<file path="config.mk">
export PLATFORM = asap7
export DESIGN_NAME = frame_streamer_flat
export DESIGN_NICKNAME = d
export VERILOG_FILES = /design/src/rtl/lenet_pkg.sv /design/src/rtl/axis_if.sv /design/src/rtl/axis_skid_fifo.sv /design/src/rtl/frame_streamer.sv /design/src/flat_wrapper.sv
export SDC_FILE = /design/constraint.sdc
export NUM_CORES = 1
export LEC_CHECK = 0
export ABC_AREA = 1
export BUFFER_PORTS_ARGS = -buffer_cell BUFx2_ASAP7_75t_R
export CELL_PAD_IN_SITES_DETAIL_PLACEMENT = 0
export CELL_PAD_IN_SITES_GLOBAL_PLACEMENT = 1
export CORE_ASPECT_RATIO = 0.75
export CORE_MARGIN = 0.5
export CORE_UTILIZATION = 50
export CORNER = BC
export CTS_CLUSTER_SIZE = 8
export DETAILED_ROUTE_END_ITERATION = 16
export GPL_TIMING_DRIVEN = 0
export PLACE_DENSITY = 0.92
export SYNTH_ARGS = -nofsm -noshare
export SYNTH_HDL_FRONTEND = slang
export SYNTH_SLANG_ARGS = --single-unit
</file>
<file path="constraint.sdc">
# times in ps, capacitances in fF
create_clock -name clock -period 268 [get_ports clock]
set_input_delay 40.2 -clock clock [delete_from_list [all_inputs] [get_ports clock]]
set_output_delay 40.2 -clock clock [all_outputs]
set_load 1 [all_outputs]
</file>
<file path="src/rtl/lenet_pkg.sv">
// Shared image-geometry defaults and streaming-FSM state encoding for the
// frame-buffer readout blocks.
package lenet_pkg;

  localparam int DEF_IMG_WIDTH   = 32;
  localparam int DEF_IMG_HEIGHT  = 32;
  localparam int DEF_PIXEL_WIDTH = 8;

  typedef enum logic [1:0] {
    IDLE   = 2'd0,
    STREAM = 2'd1,
    DRAIN  = 2'd2
  } stream_state_t;

  // Counter width that stays legal for a dimension of 1.
  function automatic int cnt_width(input int n);
    return (n > 1) ? $clog2(n) : 1;
  endfunction

endpackage

</file>
<file path="src/rtl/axis_if.sv">
// AXI4-Stream style video bus: tuser marks start-of-frame, tlast marks end-of-line.
interface axis_if #(
  parameter int DATA_W = 8
) ();

  logic [DATA_W-1:0] tdata;
  logic              tvalid;
  logic              tready;
  logic              tuser;
  logic              tlast;

  modport main (output tdata, output tvalid, output tuser, output tlast, input tready);
  modport sub  (input tdata, input tvalid, input tuser, input tlast, output tready);

endinterface

</file>
<file path="src/rtl/axis_skid_fifo.sv">
// Two-entry FIFO that decouples frame-buffer read latency from downstream backpressure.
module axis_skid_fifo #(
  parameter int WIDTH = 10
) (
  input  logic             clock,
  input  logic             reset,
  input  logic             push,
  input  logic [WIDTH-1:0] push_data,
  output logic             full,
  input  logic             pop,
  output logic [WIDTH-1:0] pop_data,
  output logic             empty
);

  logic [WIDTH-1:0] slot [2];
  logic             wr_ptr;
  logic             rd_ptr;
  logic [1:0]       count;
  logic             do_push;
  logic             do_pop;

  assign do_push  = push & ~full;
  assign do_pop   = pop & ~empty;
  assign full     = (count == 2'd2);
  assign empty    = (count == 2'd0);
  assign pop_data = slot[rd_ptr];

  always_ff @(posedge clock) begin
    if (reset) begin
      wr_ptr <= 1'b0;
      rd_ptr <= 1'b0;
      count  <= 2'd0;
    end else begin
      if (do_push) wr_ptr <= ~wr_ptr;
      if (do_pop)  rd_ptr <= ~rd_ptr;
      count <= count + 2'(do_push) - 2'(do_pop);
    end
  end

  always_ff @(posedge clock) begin
    if (do_push) slot[wr_ptr] <= push_data;
  end

endmodule

</file>
<file path="src/rtl/frame_streamer.sv">
// Reads one frame row-major from an external 1-cycle-latency frame buffer and
// emits it as a video stream with start-of-frame and end-of-line markers.
module frame_streamer
  import lenet_pkg::*;
#(
  parameter  int IMG_WIDTH   = DEF_IMG_WIDTH,
  parameter  int IMG_HEIGHT  = DEF_IMG_HEIGHT,
  parameter  int PIXEL_WIDTH = DEF_PIXEL_WIDTH,
  localparam int ADDR_WIDTH  = $clog2(IMG_WIDTH * IMG_HEIGHT)
) (
  input  logic                   clock,
  input  logic                   reset,
  input  logic                   start,
  output logic                   busy,
  output logic                   done,
  output logic [ADDR_WIDTH-1:0]  mem_raddr,
  input  logic [PIXEL_WIDTH-1:0] mem_rdata,
  axis_if.main                   image_out
);

  localparam int COL_W  = cnt_width(IMG_WIDTH);
  localparam int ROW_W  = cnt_width(IMG_HEIGHT);
  localparam int FIFO_W = PIXEL_WIDTH + 2;
  localparam logic [ADDR_WIDTH-1:0] LAST_ADDR = ADDR_WIDTH'(IMG_WIDTH * IMG_HEIGHT - 1);
  localparam logic [COL_W-1:0]      LAST_COL  = COL_W'(IMG_WIDTH - 1);
  localparam logic [ROW_W-1:0]      LAST_ROW  = ROW_W'(IMG_HEIGHT - 1);

  stream_state_t     state;
  logic              rd_vld_p1;
  logic [COL_W-1:0]  tag_col;
  logic [ROW_W-1:0]  tag_row;
  logic [COL_W-1:0]  col;
  logic [ROW_W-1:0]  row;
  logic              fifo_full;
  logic              fifo_empty;
  logic [FIFO_W-1:0] push_data;
  logic [FIFO_W-1:0] head;
  logic [2:0]        in_flight;
  logic              pop;
  logic              issue;
  logic              accept_last;

  assign pop       = ~fifo_empty & image_out.tready;
  assign in_flight = {1'b0, fifo_full, ~fifo_full & ~fifo_empty} + {2'b00, rd_vld_p1};
  // A pop in the same cycle frees a slot; counting it keeps the stream bubble-free.
  assign issue       = (state == STREAM) && ((in_flight < 3'd2) || ((in_flight == 3'd2) && pop));
  assign accept_last = pop && (row == LAST_ROW) && (col == LAST_COL);
  assign push_data   = {(tag_row == '0) && (tag_col == '0), tag_col == LAST_COL, mem_rdata};

  axis_skid_fifo #(
    .WIDTH(FIFO_W)
  ) u_fifo (
    .clock    (clock),
    .reset    (reset),
    .push     (rd_vld_p1),
    .push_data(push_data),
    .full     (fifo_full),
    .pop      (pop),
    .pop_data (head),
    .empty    (fifo_empty)
  );

  assign image_out.tvalid = ~fifo_empty;
  assign image_out.tdata  = head[PIXEL_WIDTH-1:0];
  assign image_out.tlast  = head[PIXEL_WIDTH];
  assign image_out.tuser  = head[PIXEL_WIDTH+1];

  always_ff @(posedge clock) begin
    if (reset) begin
      state     <= IDLE;
      busy      <= 1'b0;
      done      <= 1'b0;
      mem_raddr <= '0;
      rd_vld_p1 <= 1'b0;
      tag_col   <= '0;
      tag_row   <= '0;
      col       <= '0;
      row       <= '0;
    end else begin
      done      <= 1'b0;
      rd_vld_p1 <= issue;
      if (issue) mem_raddr <= mem_raddr + 1'b1;

      // push side: markers follow the pixel position of each returned read
      if (rd_vld_p1) begin
        if (tag_col == LAST_COL) begin
          tag_col <= '0;
          tag_row <= (tag_row == LAST_ROW) ? '0 : tag_row + 1'b1;
        end else begin
          tag_col <= tag_col + 1'b1;
        end
      end

      if (pop) begin
        if (col == LAST_COL) begin
          col <= '0;
          row <= (row == LAST_ROW) ? '0 : row + 1'b1;
        end else begin
          col <= col + 1'b1;
        end
      end

      case (state)
        IDLE: begin
          if (start) begin
            state     <= STREAM;
            busy      <= 1'b1;
            mem_raddr <= '0;
            tag_col   <= '0;
            tag_row   <= '0;
            col       <= '0;
            row       <= '0;
          end
        end
        STREAM: begin
          if (issue && (mem_raddr == LAST_ADDR)) state <= DRAIN;
        end
        DRAIN: begin
          if (accept_last) begin
            state <= IDLE;
            busy  <= 1'b0;
            done  <= 1'b1;
          end
        end
        default: state <= IDLE;
      endcase
    end
  end

endmodule

</file>
<file path="src/flat_wrapper.sv">
// flat-port wrapper written by rule: the top's interface ports become plain ports
module frame_streamer_flat import lenet_pkg::*;
#(
  parameter  int IMG_WIDTH   = DEF_IMG_WIDTH,
  parameter  int IMG_HEIGHT  = DEF_IMG_HEIGHT,
  parameter  int PIXEL_WIDTH = DEF_PIXEL_WIDTH,
  localparam int ADDR_WIDTH  = $clog2(IMG_WIDTH * IMG_HEIGHT)
)
  (clock, reset, start, busy, done, mem_raddr, mem_rdata, image_out_tdata, image_out_tvalid, image_out_tuser, image_out_tlast, image_out_tready);
  axis_if #(.DATA_W((8))) image_out_i ();
  input  logic clock;
  input  logic reset;
  input  logic start;
  output logic busy;
  output logic done;
  output logic [ADDR_WIDTH-1:0] mem_raddr;
  input  logic [PIXEL_WIDTH-1:0] mem_rdata;
  output wire logic [$bits(image_out_i.tdata)-1:0] image_out_tdata;
  output wire logic [$bits(image_out_i.tvalid)-1:0] image_out_tvalid;
  output wire logic [$bits(image_out_i.tuser)-1:0] image_out_tuser;
  output wire logic [$bits(image_out_i.tlast)-1:0] image_out_tlast;
  input wire logic [$bits(image_out_i.tready)-1:0] image_out_tready;
  assign image_out_tdata = image_out_i.tdata;
  assign image_out_tvalid = image_out_i.tvalid;
  assign image_out_tuser = image_out_i.tuser;
  assign image_out_tlast = image_out_i.tlast;
  assign image_out_i.tready = image_out_tready;
  frame_streamer #(.IMG_WIDTH(IMG_WIDTH), .IMG_HEIGHT(IMG_HEIGHT), .PIXEL_WIDTH(PIXEL_WIDTH)) u_core (.clock(clock), .reset(reset), .start(start), .busy(busy), .done(done), .mem_raddr(mem_raddr), .mem_rdata(mem_rdata), .image_out(image_out_i));
endmodule
</file>
* Word-level counts from Yosys, hierarchy flattened
Memories as Yosys holds them, arrays and structs flattened. A register that Yosys moved wholly into a read port is not among the register bits.
Index checks and enable logic that the tools add are counted.
W data, S select, Z words.
** Storage, ports and cells
- Bits in writable memories :: 20
- Word-level logic and storage cells :: 91
- Register bits after elaboration :: 39
- Memories :: 1
- Output and inout port bits :: 23
** Operators by class
- Equality and inequality tests :: 12
- $lt $le $gt $ge :: 1
- $add $sub $neg :: 8
- Multiplexer cells :: 33
- Reduce and logical (&&, ||, !) cells :: 15
- Bitwise gates (word level) :: 9
** Memories
- u_core.u_fifo.slot :: words 2, bits a word 10, rd ports 1, clocked after memory_dff 1, write ports 1, RTL line axis_skid_fifo.sv:15 : logic [WIDTH-1:0] slot [2];
** Operator list (number)
- $mux W5 :: 18
- $mux W10 :: 3
- $add A5 B1 Y5 const B :: 4
- $eq A5 B5 Y1 const B :: 4
- $add A10 B1 Y10 const B :: 1
- $eq A10 B10 Y1 const B :: 1
- $logic_not A5 Y1 :: 2
- $mux W1 :: 7
- $logic_and A1 B1 Y1 :: 6
- $mux W2 :: 3
- $pmux W2 S3 :: 1
- $reduce_and A3 Y1 :: 2
- $not A1 Y1 :: 5
- $and A1 B1 Y1 :: 4
- $eq A2 B2 Y1 const B :: 2
- $logic_not A2 Y1 :: 2
- $ne A2 B2 Y1 const B :: 2
- $add A2 B1 Y3 :: 1
- $eq A3 B2 Y1 const B :: 1
- $lt A3 B2 Y1 const B :: 1
- $add A2 B1 Y2 :: 1
- $eq A2 B1 Y1 const B :: 1
- $ne A2 B1 Y1 const B :: 1
- $pmux W1 S2 :: 1
- 4 further kinds :: 4

* Depth between registers and ports, before layout
Gate-level depths: netlist of the first run.
- Word-level depth :: 11
- Depth in mapped cells :: 8

* Modules after synthesis
Synthesis of the first run repeated with hierarchy kept, for this count alone.
** Unflattened totals
- Cells, all modules :: 346
- Area, all modules :: 43.376 um2
** By module, submodules not included
- frame_streamer :: cells an instance 212, area each 26.069 um2, sequential area each 10.206 um2, instances 1
- axis_skid_fifo :: cells an instance 134, area each 17.306 um2, sequential area each 7.290 um2, instances 1

* Worst setup path after synthesis of the first run
Ideal clock, no wire load.
- Kind :: register to register
- Start :: reg u_core.u_fifo.count[0]
- End :: reg u_core.col[1]
- Buffers on the path :: 0
- Stages on the path, launching flop included :: 6
- Path slack :: 99.3 ps
- Arrival time :: 153.5 ps
- Cell sequence :: DFFHQNx1 -> NAND2x2 -> NAND2x2 -> OR2x2 -> XOR2x2 -> AND3x2
** Between the ends
- Longest elaborated chain between the ends :: 6
** RTL lines
- from (decl) :: RTL line axis_skid_fifo.sv:18 : logic [1:0] count;
- from (signal assigned) :: RTL line axis_skid_fifo.sv:36 : count <= count + 2'(do_push) - 2'(do_pop);
- $logic_not A2 Y1 (*) :: RTL line axis_skid_fifo.sv:25 : assign empty = (count == 2'd0);
- $not A1 Y1 (*)
- named net image_out_tvalid :: RTL line flat_wrapper.sv:19 : output wire logic [$bits(image_out_i.tvalid)-1:0] image_out_tvalid;
- $and A1 B1 Y1 (*) :: RTL line frame_streamer.sv:43 : assign pop = ~fifo_empty & image_out.tready;
- $mux W5 (*) :: RTL line frame_streamer.sv:94 : if (pop) begin
- $mux W5 :: RTL line frame_streamer.sv:105 : if (start) begin
- $mux W5 (*) :: RTL line frame_streamer.sv:103 : case (state)
- to (signal assigned) :: RTL line frame_streamer.sv:99 : col <= col + 1'b1;
- to (decl) :: RTL line frame_streamer.sv:32 : logic [COL_W-1:0] col;
Mark *: on every way through the listed nets, which the timed path passes. The rest lies on a longest branch.
A chain may end at the register's enable or synchronous reset.

==> run_results.csv, run 1 <==
group,metric,value,unit
worst_setup_path,path_cells,"BUFx2, NOR2x1, AO21x1, BUFx2",
drt,wl_m3,281,um
worst_setup_path,crit_type,"register to primary output",
placed_design,dp_slack,80.8,ps
placed_design,place_hpwl,475,um
final_layout,nNetsFinal,396,
drt,drc,0,
worst_setup_path,worstPathArrival,161,ps
final_layout,drive_above_1_share,26.5,%
sta,final.setup_skew,2.96,ps
worst_setup_path,cpMaxStageDelayCell,"DFFHQNx1",
power_and_ir_drop,power_frac_clock,34.7,%
floorplanning,ios,35,
synth,synthDistinctLibCells,34,
sta,final_max_slew_viol_count,0,
cts,cts_buffer_depth,2,
sta,post-route-period-util,75.0,%
sta,worst_slack,66.9,ps
power_and_ir_drop,p_per_area,25300,nW/um2
worst_setup_path,cp-end-kind,"primary output",
floorplanning,die_y,9.05,um
cts,postCtsHoldBufs,0,
cts,clock_latency,46,ps
sta,worstMarginPinSlew,51.2,ps
drt,detail_route.wl_per_cell,1.44,um
global_routing,grt_max_degree,12,
floorplanning,core_area,83.3,um2
sta,rsz0062_at_grt,"no",
hold_path,hold_path_depth,2,
cts,cts_root_buffer,"BUFx4",
global_routing,overflow,0,
power_and_ir_drop,comb_power_share,25.0,%
sta,hold_violations,0,
power_and_ir_drop,seq_power_share,40.3,%
sta,max_freq,4.97,GHz
final_layout,syn_to_final_growth,16.4,%
synth,synth_warnings,1,
worst_setup_path,worst-path-buf-inv,2,
drt,wirelength_m2,293,um
drt,dr_wl_m4,48,um
synth,synthArstFlopShare,0,%
power_and_ir_drop,p_sw,0.338,mW
cts,cts.clk_slew.worst_paths,16,ps
hold_path,hp-class,"input pin to register",
cts,htreeDepth,3,
final_layout,n_antenna_cell,0,
synth,yosys.area_share.adder,0,%
run_status,status,"finished, final reports clean",
synth,synth_comb_area_leader,"simple AND/OR/NAND/NOR gates",
sta,fin_crit,201,ps
worst_setup_path,cp.depth,4,
power_and_ir_drop,swShare,26.6,%
worst_setup_path,cp_top_family,"buffers and inverters",
worst_setup_path,path_common_cell,"BUFx2",
floorplanning,fp.dieW,11.7,um
flow_run,cap_violations,0,
floorplanning,start_util,51.8,%
worst_setup_path,cp_max_fo,10,
drt,vias,2731,
synth,ys_seq_elements,60,
synth,syn_area,43.2,um2
placed_design,place_congestion,0.530,
drt,first_iter_violations,34,
cts,clock_sinks,60,
drt,drt_wl_total,642,um
cts,cts_post_setup_buffers_inserted,0,
cts,ctsResizeCount,0,
synth,ys.flop_type,"DFFHQNx1",
drt,viasPerCell,6.11,
worst_setup_path,rr_worst_depth,6,
worst_setup_path,critPathRequiredTime,228,ps
sta,setup_tns,0,ps
power_and_ir_drop,p_int,0.932,mW
synth,netlist_instances,340,
synth,synth_compound_area_share,15.8,%
floorplanning,dieArea,106,um2
sta,setup_viol,0,
global_routing,grt_first_pass_wirelength,1080,um
synth,synth_xor_area_share,1.89,%
global_routing,track_usage,8.20,%
synth,syn-num-nets,352,
cts,cts_tree,"built",
drt,postRouteAntennaNets,0,
global_routing,grt_pass1_vias,2508,
power_and_ir_drop,ir_worst_vdd,0.00947,V
worst_setup_path,critPathMaxStageDelay,39,ps
synth,syn_avg_cell_area,0.127,um2
drt,drt-pass1-iter-count,2,
sta,slew-limit-headroom,84.0,%
floorplanning,row_count,29,
synth,synthSimpleGateAreaFrac,34.4,%
synth,seq_area_frac_synth,40.5,%
cts,cts-buffers-inserted,9,
worst_setup_path,start_kind,"register",
placed_design,portBuffers,33,
power_and_ir_drop,p_leak,30.3,nW
## cell type report
type	count	area [um2]
inverters	50	2.29
fillers	461	33.0
multi-input cells	220	22.5
repair buffers	33	2.41
flip-flops and latches	60	17.5
plain buffers	10	0.919
well taps	58	1.69
clock inverters	1	0.0729
clock buffers	15	2.93
## cell usage in the layout (no fill, tap or decap), types with 4 or more instances in the layout
cell	Yosys	routed
DFFHQNx1	60	60
NOR2x1	55	55
INVx1	45	45
BUFx2	5	38
AO21x1	33	33
NAND2x1	32	32
AND3x1	19	19
AOI21x1	13	13
OAI21x1	10	10
BUFx4	0	9
AND2x2	8	8
NAND2x2	6	6
NAND3x1	6	6
OR2x2	6	6
OA21x2	5	5
NOR2x2	4	4
## registers in the layout (all words and copies together), names as in the netlist, named ones only
| signal | count |
|---|---|
| u_core.busy | 1 |
| u_core.col | 5 |
| u_core.done | 1 |
| u_core.mem_raddr | 10 |
| u_core.rd_vld_p1 | 1 |
| u_core.row | 5 |
| u_core.state | 2 |
| u_core.tag_col | 5 |
| u_core.tag_row | 5 |
| u_core.u_fifo.count | 2 |
| u_core.u_fifo.rd_ptr | 1 |
| u_core.u_fifo.slot | 20 |
| u_core.u_fifo.wr_ptr | 1 |
## cells by family (layout without fill, tap and decap cells)
group | after synthesis | in the layout
XOR/XNOR | 5 | 5
buffers and inverters | 60 | 109
flip-flops | 60 | 60
AO/OA/AOI/OAI | 66 | 66
AND/OR/NAND/NOR | 149 | 149
## per-stage QoR
stage               hold slack [ps]  power [mW]  instance area [um2]  util, %  instances
floorplan                      35.6       0.774                 43.2        -        340
global route                   2.12        1.30                 50.3     60.4        447
finish                         3.56        1.27                 50.3     60.4        447
global placement               36.3       0.840                 47.3     56.8        431
detailed placement             36.6       0.844                 47.3     56.8        431
CTS                            3.40        1.27                 50.3     60.4        447
## cells in the mapped netlist (5+ instances only)
master	instances	area, um2
AOI21x1	13	1.52
NAND2x1	32	2.80
OAI21x1	10	1.17
BUFx2	5	0.365
INVx1	45	1.97
NAND3x1	6	0.962
AND3x1	19	1.66
DFFHQNx1	60	17.5
NAND2x2	6	0.875
OA21x2	5	0.510
AND2x2	8	0.700
NOR2x1	55	4.81
AO21x1	33	2.89
OR2x2	6	0.525
## final timing paths
kind,startpoint,endpoint,slack [ps]
max reg2reg,u_core.state[1]$_SDFFE_PP0P_,u_core.tag_row[2]$_SDFF_PP0_,89
min reg2reg,u_core.row[1]$_SDFF_PP0_,u_core.row[1]$_SDFF_PP0_,36
min,reset,u_core.state[1]$_SDFFE_PP0P_,4
max,register,image_out_tlast,67
## routing by layer
layer | vias up | GRT usage [%] | part of all wire (%)
M7 | - | 0 | 0
M5 | 0 | 2.23 | 3.0
M4 | 36 | 3.72 | 7.5
M6 | 0 | 0 | 0
M2 | 1435 | 20.3 | 46
M3 | 100 | 14.1 | 44
M1 | 1160 | - | -
## power groups by stage
stage / registers (mW) / logic, mW / clock network, mW
floorplan: 0.521 / 0.254 / 0
global placement: 0.524 / 0.316 / 0
detailed placement: 0.525 / 0.318 / 0
CTS: 0.513 / 0.319 / 0.443
global route: 0.515 / 0.332 / 0.453
finish: 0.512 / 0.317 / 0.441
(Power assumes the default switching activity.)
==> inputs of run 2 (changes only) <==
- CORE_UTILIZATION: 50 -> 47
- PLACE_DENSITY: 0.92 -> 0.88
- clock period: 268 -> 190 ps (I/O delays scaled with it)
==> run 2 against run 1 <==
Effect of this change: routed wire length increased by 0.31%; count of clock-buffer cells in the layout decreased by 2; power increased by 31%; global-route usage decreased by 0.70 points; clock skew increased by 0.11 ps; die area increased by 5.7%; critical path depth unchanged; final cell count increased by 2.5%; sequential share of layout area about the same; critical endpoint is now image_out_tuser; highest routed layer unchanged.
==> run_results.csv, run 2 (synthesized netlist as in run 1, its figures left out) <==
group,metric,value,unit
run_status,status,"finished, final reports clean",
power_and_ir_drop,p_per_area,33000,nW/um2
cts,clock_latency,46,ps
final_layout,fillers,447,
global_routing,grt_max_degree,12,
sta,setup_viol,0,
final_layout,n_antenna_cell,0,
floorplanning,row_count,30,
drt,vias,2762,
final_layout,utilization,56.4,%
final_layout,nNetsFinal,405,
floorplanning,core_area,89.2,um2
worst_setup_path,cp-end-kind,"primary output",
placed_design,dp_slack,8.94,ps
placed_design,place_congestion,0.526,
hold_path,hold_path_depth,3,
final_layout,largest_register_ffs,20,
worst_setup_path,r2r_slack,10,ps
cts,cts.clk_slew.worst_paths,16,ps
floorplanning,start_util,48.4,%
final_layout,layout_common_cells,"DFFHQNx1 (60), NOR2x1 (55), BUFx2 (46)",
power_and_ir_drop,p_total,1.66,mW
floorplanning,fp.dieW,12.1,um
worst_setup_path,cp_max_fo,10,
worst_setup_path,reg2reg_from,"u_core.u_fifo.count[0]$_SDFF_PP0_",
worst_setup_path,critPathRequiredTime,162,ps
cts,clock_sinks,60,
worst_setup_path,start_kind,"register",
final_layout,regMostFlops,"u_core.u_fifo.slot",
drt,postRouteAntennaNets,0,
floorplanning,ios,35,
sta,hold_violations,0,
global_routing,overflow,0,
flow_run,cap_violations,0,
sta,slew-limit-headroom,83.5,%
hold_path,hold_start,"reset",
sta,post-route-period-util,95.4,%
sta,fin_crit,181,ps
sta,final_max_slew_viol_count,0,
cts,cts_root_buffer,"BUFx4",
final_layout,drive_above_1_share,28.1,%
drt,first_iter_violations,80,
worst_setup_path,regToRegEndpoint,"u_core.busy$_SDFFE_PP0P_",
placed_design,portBuffers,33,
final_layout,design_area,50.3,um2
hold_path,hp-class,"input pin to register",
placed_design,place_hpwl,475,um
drt,viasPerCell,6.03,
cts,htreeDepth,3,
worst_setup_path,worstPathArrival,153,ps
sta,max_freq,5.52,GHz
hold_path,min_to,"u_core.state[1]$_SDFFE_PP0P_",
power_and_ir_drop,ir_worst_vdd,0.0158,V
power_and_ir_drop,p_leak,30.0,nW
sta,worstMarginPinSlew,52.8,ps
drt,drt-pass1-iter-count,4,
drt,drc,0,
cts,cts_buffer_depth,2,
drt,drt_wl_total,644,um
final_layout,syn_to_final_growth,16.5,%
floorplanning,die_y,9.30,um
placed_design,placed_area,47.3,um2
floorplanning,dieArea,112,um2
sta,final.setup_skew,3.07,ps
drt,detail_route.wl_per_cell,1.41,um
global_routing,grt_first_pass_wirelength,1100,um
global_routing,grt_pass1_vias,2596,
sta,worst_slack,8.73,ps
final_layout,reg_top3,"u_core.u_fifo.slot x20, u_core.mem_raddr x10",
cts,cts_tree,"built",
worst_setup_path,rr_worst_depth,6,
global_routing,track_usage,7.50,%
sta,rsz0062_at_grt,"no",
sta,setup_tns,0,ps
cts,cts-buffers-inserted,9,
worst_setup_path,crit_type,"register to primary output",
final_layout,final_common_cell,"DFFHQNx1",
[run 2: per-stage QoR]
stage          hold WS [ps]  std cells
3_5_place_dp           37.2        433
2_1_floorplan          32.1        340
3_3_place_gp           36.2        433
4_1_cts                3.34        458
5_1_grt                3.09        458
6_report               3.81        458
[run 2: worst max-delay path, cell delays in order, from the launching register on]
cell,delay (ps)
DFFHQNx1,40
BUFx3,25
NOR2x1,11
AO21x1,17
BUFx2,14
[run 2: cell type report]
type                            count  area [um2]  area share, %
Clock buffer                       13        2.06           4.09
Tap cell                           60        1.75           3.48
Timing Repair Buffer               42        3.06           6.09
Inverter                           50        2.29           4.55
Buffer                             10       0.933           1.85
Multi-Input combinational cell    220        22.5           44.7
Clock inverter                      3       0.248          0.493
Sequential cell                    60        17.5           34.8
[run 2: report_power, final]
group          leakage [nW]  switching (mW)  internal [mW]  total (mW)
Clock                  2.01           0.191          0.298       0.489
Sequential             9.66          0.0775          0.645       0.723
Combinational          18.3           0.208          0.244       0.451
Total                  30.0           0.476           1.19        1.66
[run 2: timing repair]
action                                  4_1_cts  5_1_grt
endpoints found under the setup margin        0       10
setup buffers                                 0        0
endpoints found under the hold margin        20        0
hold buffers                                  9        0
resized for setup                             0        1
[run 2: metal layers]
metal	global-route usage [%]	wire [um]
M7	0	0
M4	2.70	41
M2	18.2	289
M5	2.66	24
M3	13.3	288
M6	0	0
[run 2: how the worst max path moves through the flow]
stage | cells after the start | startpoint | end
4_1_cts | 4 | register | image_out_tuser
3_3_place_gp | 6 | u_core.state[1]$_SDFFE_PP0P_ | u_core.tag_row[2]$_SDFF_PP0_
2_1_floorplan | 5 | u_core.u_fifo.count[0]$_SDFF_PP0_ | u_core.col[1]$_SDFF_PP0_
6_report | 4 | register | image_out_tuser
3_5_place_dp | 6 | u_core.state[1]$_SDFFE_PP0P_ | u_core.tag_row[2]$_SDFF_PP0_
5_1_grt | 4 | register | image_out_tuser
==> inputs of run 3 (changes only) <==
- ABC_AREA: 1 -> 0
- CORE_UTILIZATION: 47 -> 46
- PLACE_DENSITY: 0.88 -> 0.87
==> run 3 against run 2 <==
Effect of this change: the flow now finishes with violations (setup timing); first-iteration DRC count fell by 34%; area after synthesis shrank 9.9%; sequential share of layout area is 1.8 points higher; core utilization up 1.7 points; global-route usage increased by 0.28 points; clock skew rose by 0.52 ps; non-clock buffer count up 27; die area decreased by 7.2%; register-to-register slack lost 9.9 ps.
==> run_results.csv, run 3 <==
group,metric,value,unit
synth,syn_avg_cell_area,0.131,um2
synth,synthArstFlopShare,0,%
power_and_ir_drop,ir_worst_vdd,0.00729,V
global_routing,grt_pass1_vias,2498,
final_layout,design_area,47.9,um2
drt,vias,2687,
synth,syn-num-nets,308,
final_layout,drive_above_1_share,45.9,%
synth,synthDistinctLibCells,27,
drt,drt_wl_total,610,um
final_layout,reg_top3,"u_core.u_fifo.slot x20, u_core.mem_raddr x10",
cts,cts.clk_slew.worst_paths,23,ps
synth,synth_warnings,1,
floorplanning,fp.dieW,11.6,um
final_layout,largest_register_ffs,20,
final_layout,regMostFlops,"u_core.u_fifo.slot",
sta,post-route-period-util,100,%
sta,worstMarginPinSlew,42.3,ps
synth,yosysMostFrequentCell,"DFFHQNx1",
synth,ys_seq_elements,60,
synth,yosysTopAreaCellShare,45.0,%
sta,max_freq,5.25,GHz
worst_setup_path,cp-end-kind,"register",
placed_design,portBuffers,34,
worst_setup_path,r2r_slack,-0.3,ps
placed_design,place_congestion,0.517,
final_layout,utilization,58.1,%
drt,postRouteAntennaNets,0,
synth,netlist_instances,296,
final_layout,stdcell_count,435,
worst_setup_path,start_kind,"register",
final_layout,syn_to_final_growth,23.1,%
placed_design,dp_slack,-19.3,ps
placed_design,place_hpwl,424,um
final_layout,n_antenna_cell,0,
global_routing,track_usage,7.78,%
drt,drc,0,
cts,cts_tree,"built",
sta,worst_slack,-0.344,ps
floorplanning,dieArea,104,um2
final_layout,final_common_cell,"BUFx2",
flow_run,cap_violations,0,
synth,synth_area_leaders,"DFFHQNx1 (45%), NAND2x1 (9.9%), OA21x2 (8.7%)",
floorplanning,ios,35,
floorplanning,row_count,29,
sta,hold_slack,4.46,ps
global_routing,grt_first_pass_wirelength,1030,um
floorplanning,core_area,82.4,um2
sta,final_max_slew_viol_count,0,
worst_setup_path,crit_type,"register to register",
drt,drt-pass1-iter-count,4,
worst_setup_path,critPathRequiredTime,227,ps
sta,setup_viol,1,
cts,clock_latency,44,ps
final_layout,nNetsFinal,384,
synth,yosys-top-cells-count,"DFFHQNx1 (60), NAND2x1 (44), OA21x2 (33)",
worst_setup_path,cp_max_fo,4,
cts,cts_root_buffer,"BUFx2",
cts,cts-buffers-inserted,9,
drt,detail_route.wl_per_cell,1.40,um
power_and_ir_drop,p_leak,32.8,nW
final_layout,layout_common_cells,"BUFx2 (65), DFFHQNx1 (59), NAND2x1 (44)",
global_routing,grt_max_degree,11,
placed_design,place_inst,388,
cts,clock_sinks,60,
placed_design,placed_area,43.1,um2
cts,htreeDepth,3,
hold_path,hp-class,"input pin to register",
sta,final.setup_skew,3.59,ps
sta,setup_tns,-0.344,ps
floorplanning,die_y,8.96,um
synth,ys.flop_type,"DFFHQNx1",
synth,synth.largest_area_cell,"DFFHQNx1",
run_status,violations,"setup timing",
synth,seq_area_frac_synth,45.0,%
sta,fin_crit,190,ps
cts,cts_buffer_depth,2,
power_and_ir_drop,p_total,1.29,mW
sta,hold_violations,0,
power_and_ir_drop,p_per_area,27000,nW/um2
floorplanning,start_util,47.2,%
run_status,status,"finished, violations left",
drt,viasPerCell,6.18,
global_routing,overflow,0,
worst_setup_path,worstPathArrival,228,ps
drt,first_iter_violations,53,
synth,syn_area,38.9,um2
sta,rsz0062_at_grt,"yes",
sta,slew-limit-headroom,86.8,%
## run 3: changes by cell type after synthesis, sizes merged, moves of 12 or more
cell | before | now
NOR2 | 59 | 3
AO21 | 34 | 5
OA21 | 5 | 33
INV | 50 | 32
OR3 | 1 | 16
AOI21 | 13 | 1
## run 3: per-layer routing
metal	routed length (um)	GRT usage (%)	up-vias	share of wire (%)
M4	40	3.66	33	6.6
M6	0	0	0	0
M7	0	0	-	0
M3	272	13.8	114	45
M1	-	-	1135	-
M5	16	2.24	0	2.6
M2	281	18.5	1405	46
## run 3: final cells by class
cell class / instances / area, um2
clock inverters: 1 / 0.0729
multi-input cells: 190 / 19.0
flip-flops and latches: 60 / 17.5
clock buffers: 15 / 1.94
well taps: 58 / 1.69
inverters: 32 / 1.41
fillers: 436 / 34.6
repair buffers: 66 / 5.19
plain buffers: 13 / 1.11
## run 3: worst paths after layout
kind                                                endpoint                     start  cells after the start
worst max-delay path                  u_core.done$_SDFF_PP0_  u_core.col[2]$_SDFF_PP0_                      5
worst min-delay path            u_core.state[0]$_SDFFE_PP0P_                     start                      2
worst max register to register        u_core.done$_SDFF_PP0_  u_core.col[2]$_SDFF_PP0_                      5
worst min register to register      u_core.col[4]$_SDFF_PP0_  u_core.col[4]$_SDFF_PP0_                      2
## run 3: critical path, cell delays in order, from the launching register on
cell and delay (ps):
DFFHQNx1 41, OR5x1 37, OR4x1 33, OR5x1 38, OR4x1 28, INVx2 6
## run 3: repair_timing
| item | 4_1_cts | 5_1_grt |
|---|---|---|
| setup endpoints to repair | 9 | 17 |
| endpoints found under the hold margin | 17 | 1 |
| gates resized for setup | 4 | 3 |
| setup buffers | 18 | 4 |
| pin swaps | 9 | 5 |
| hold buffers | 9 | 1 |
## run 3: kinds of logic (layout without fill, tap and decap cells)
logic type	after synthesis	in the layout	synth area share [%]
simple gates	122	122	28.6
flops	60	60	45.0
compound gates	59	59	16.4
buf+inv	46	127	6.37
xor+xnor	9	9	3.71
## run 3: report_power, final
part	leakage, nW	total (mW)	switching [mW]	internal (mW)
Clock	1.67	0.432	0.178	0.254
Combinational	21.6	0.259	0.101	0.158
Sequential	9.53	0.601	0.0392	0.561
Total	32.8	1.29	0.318	0.974
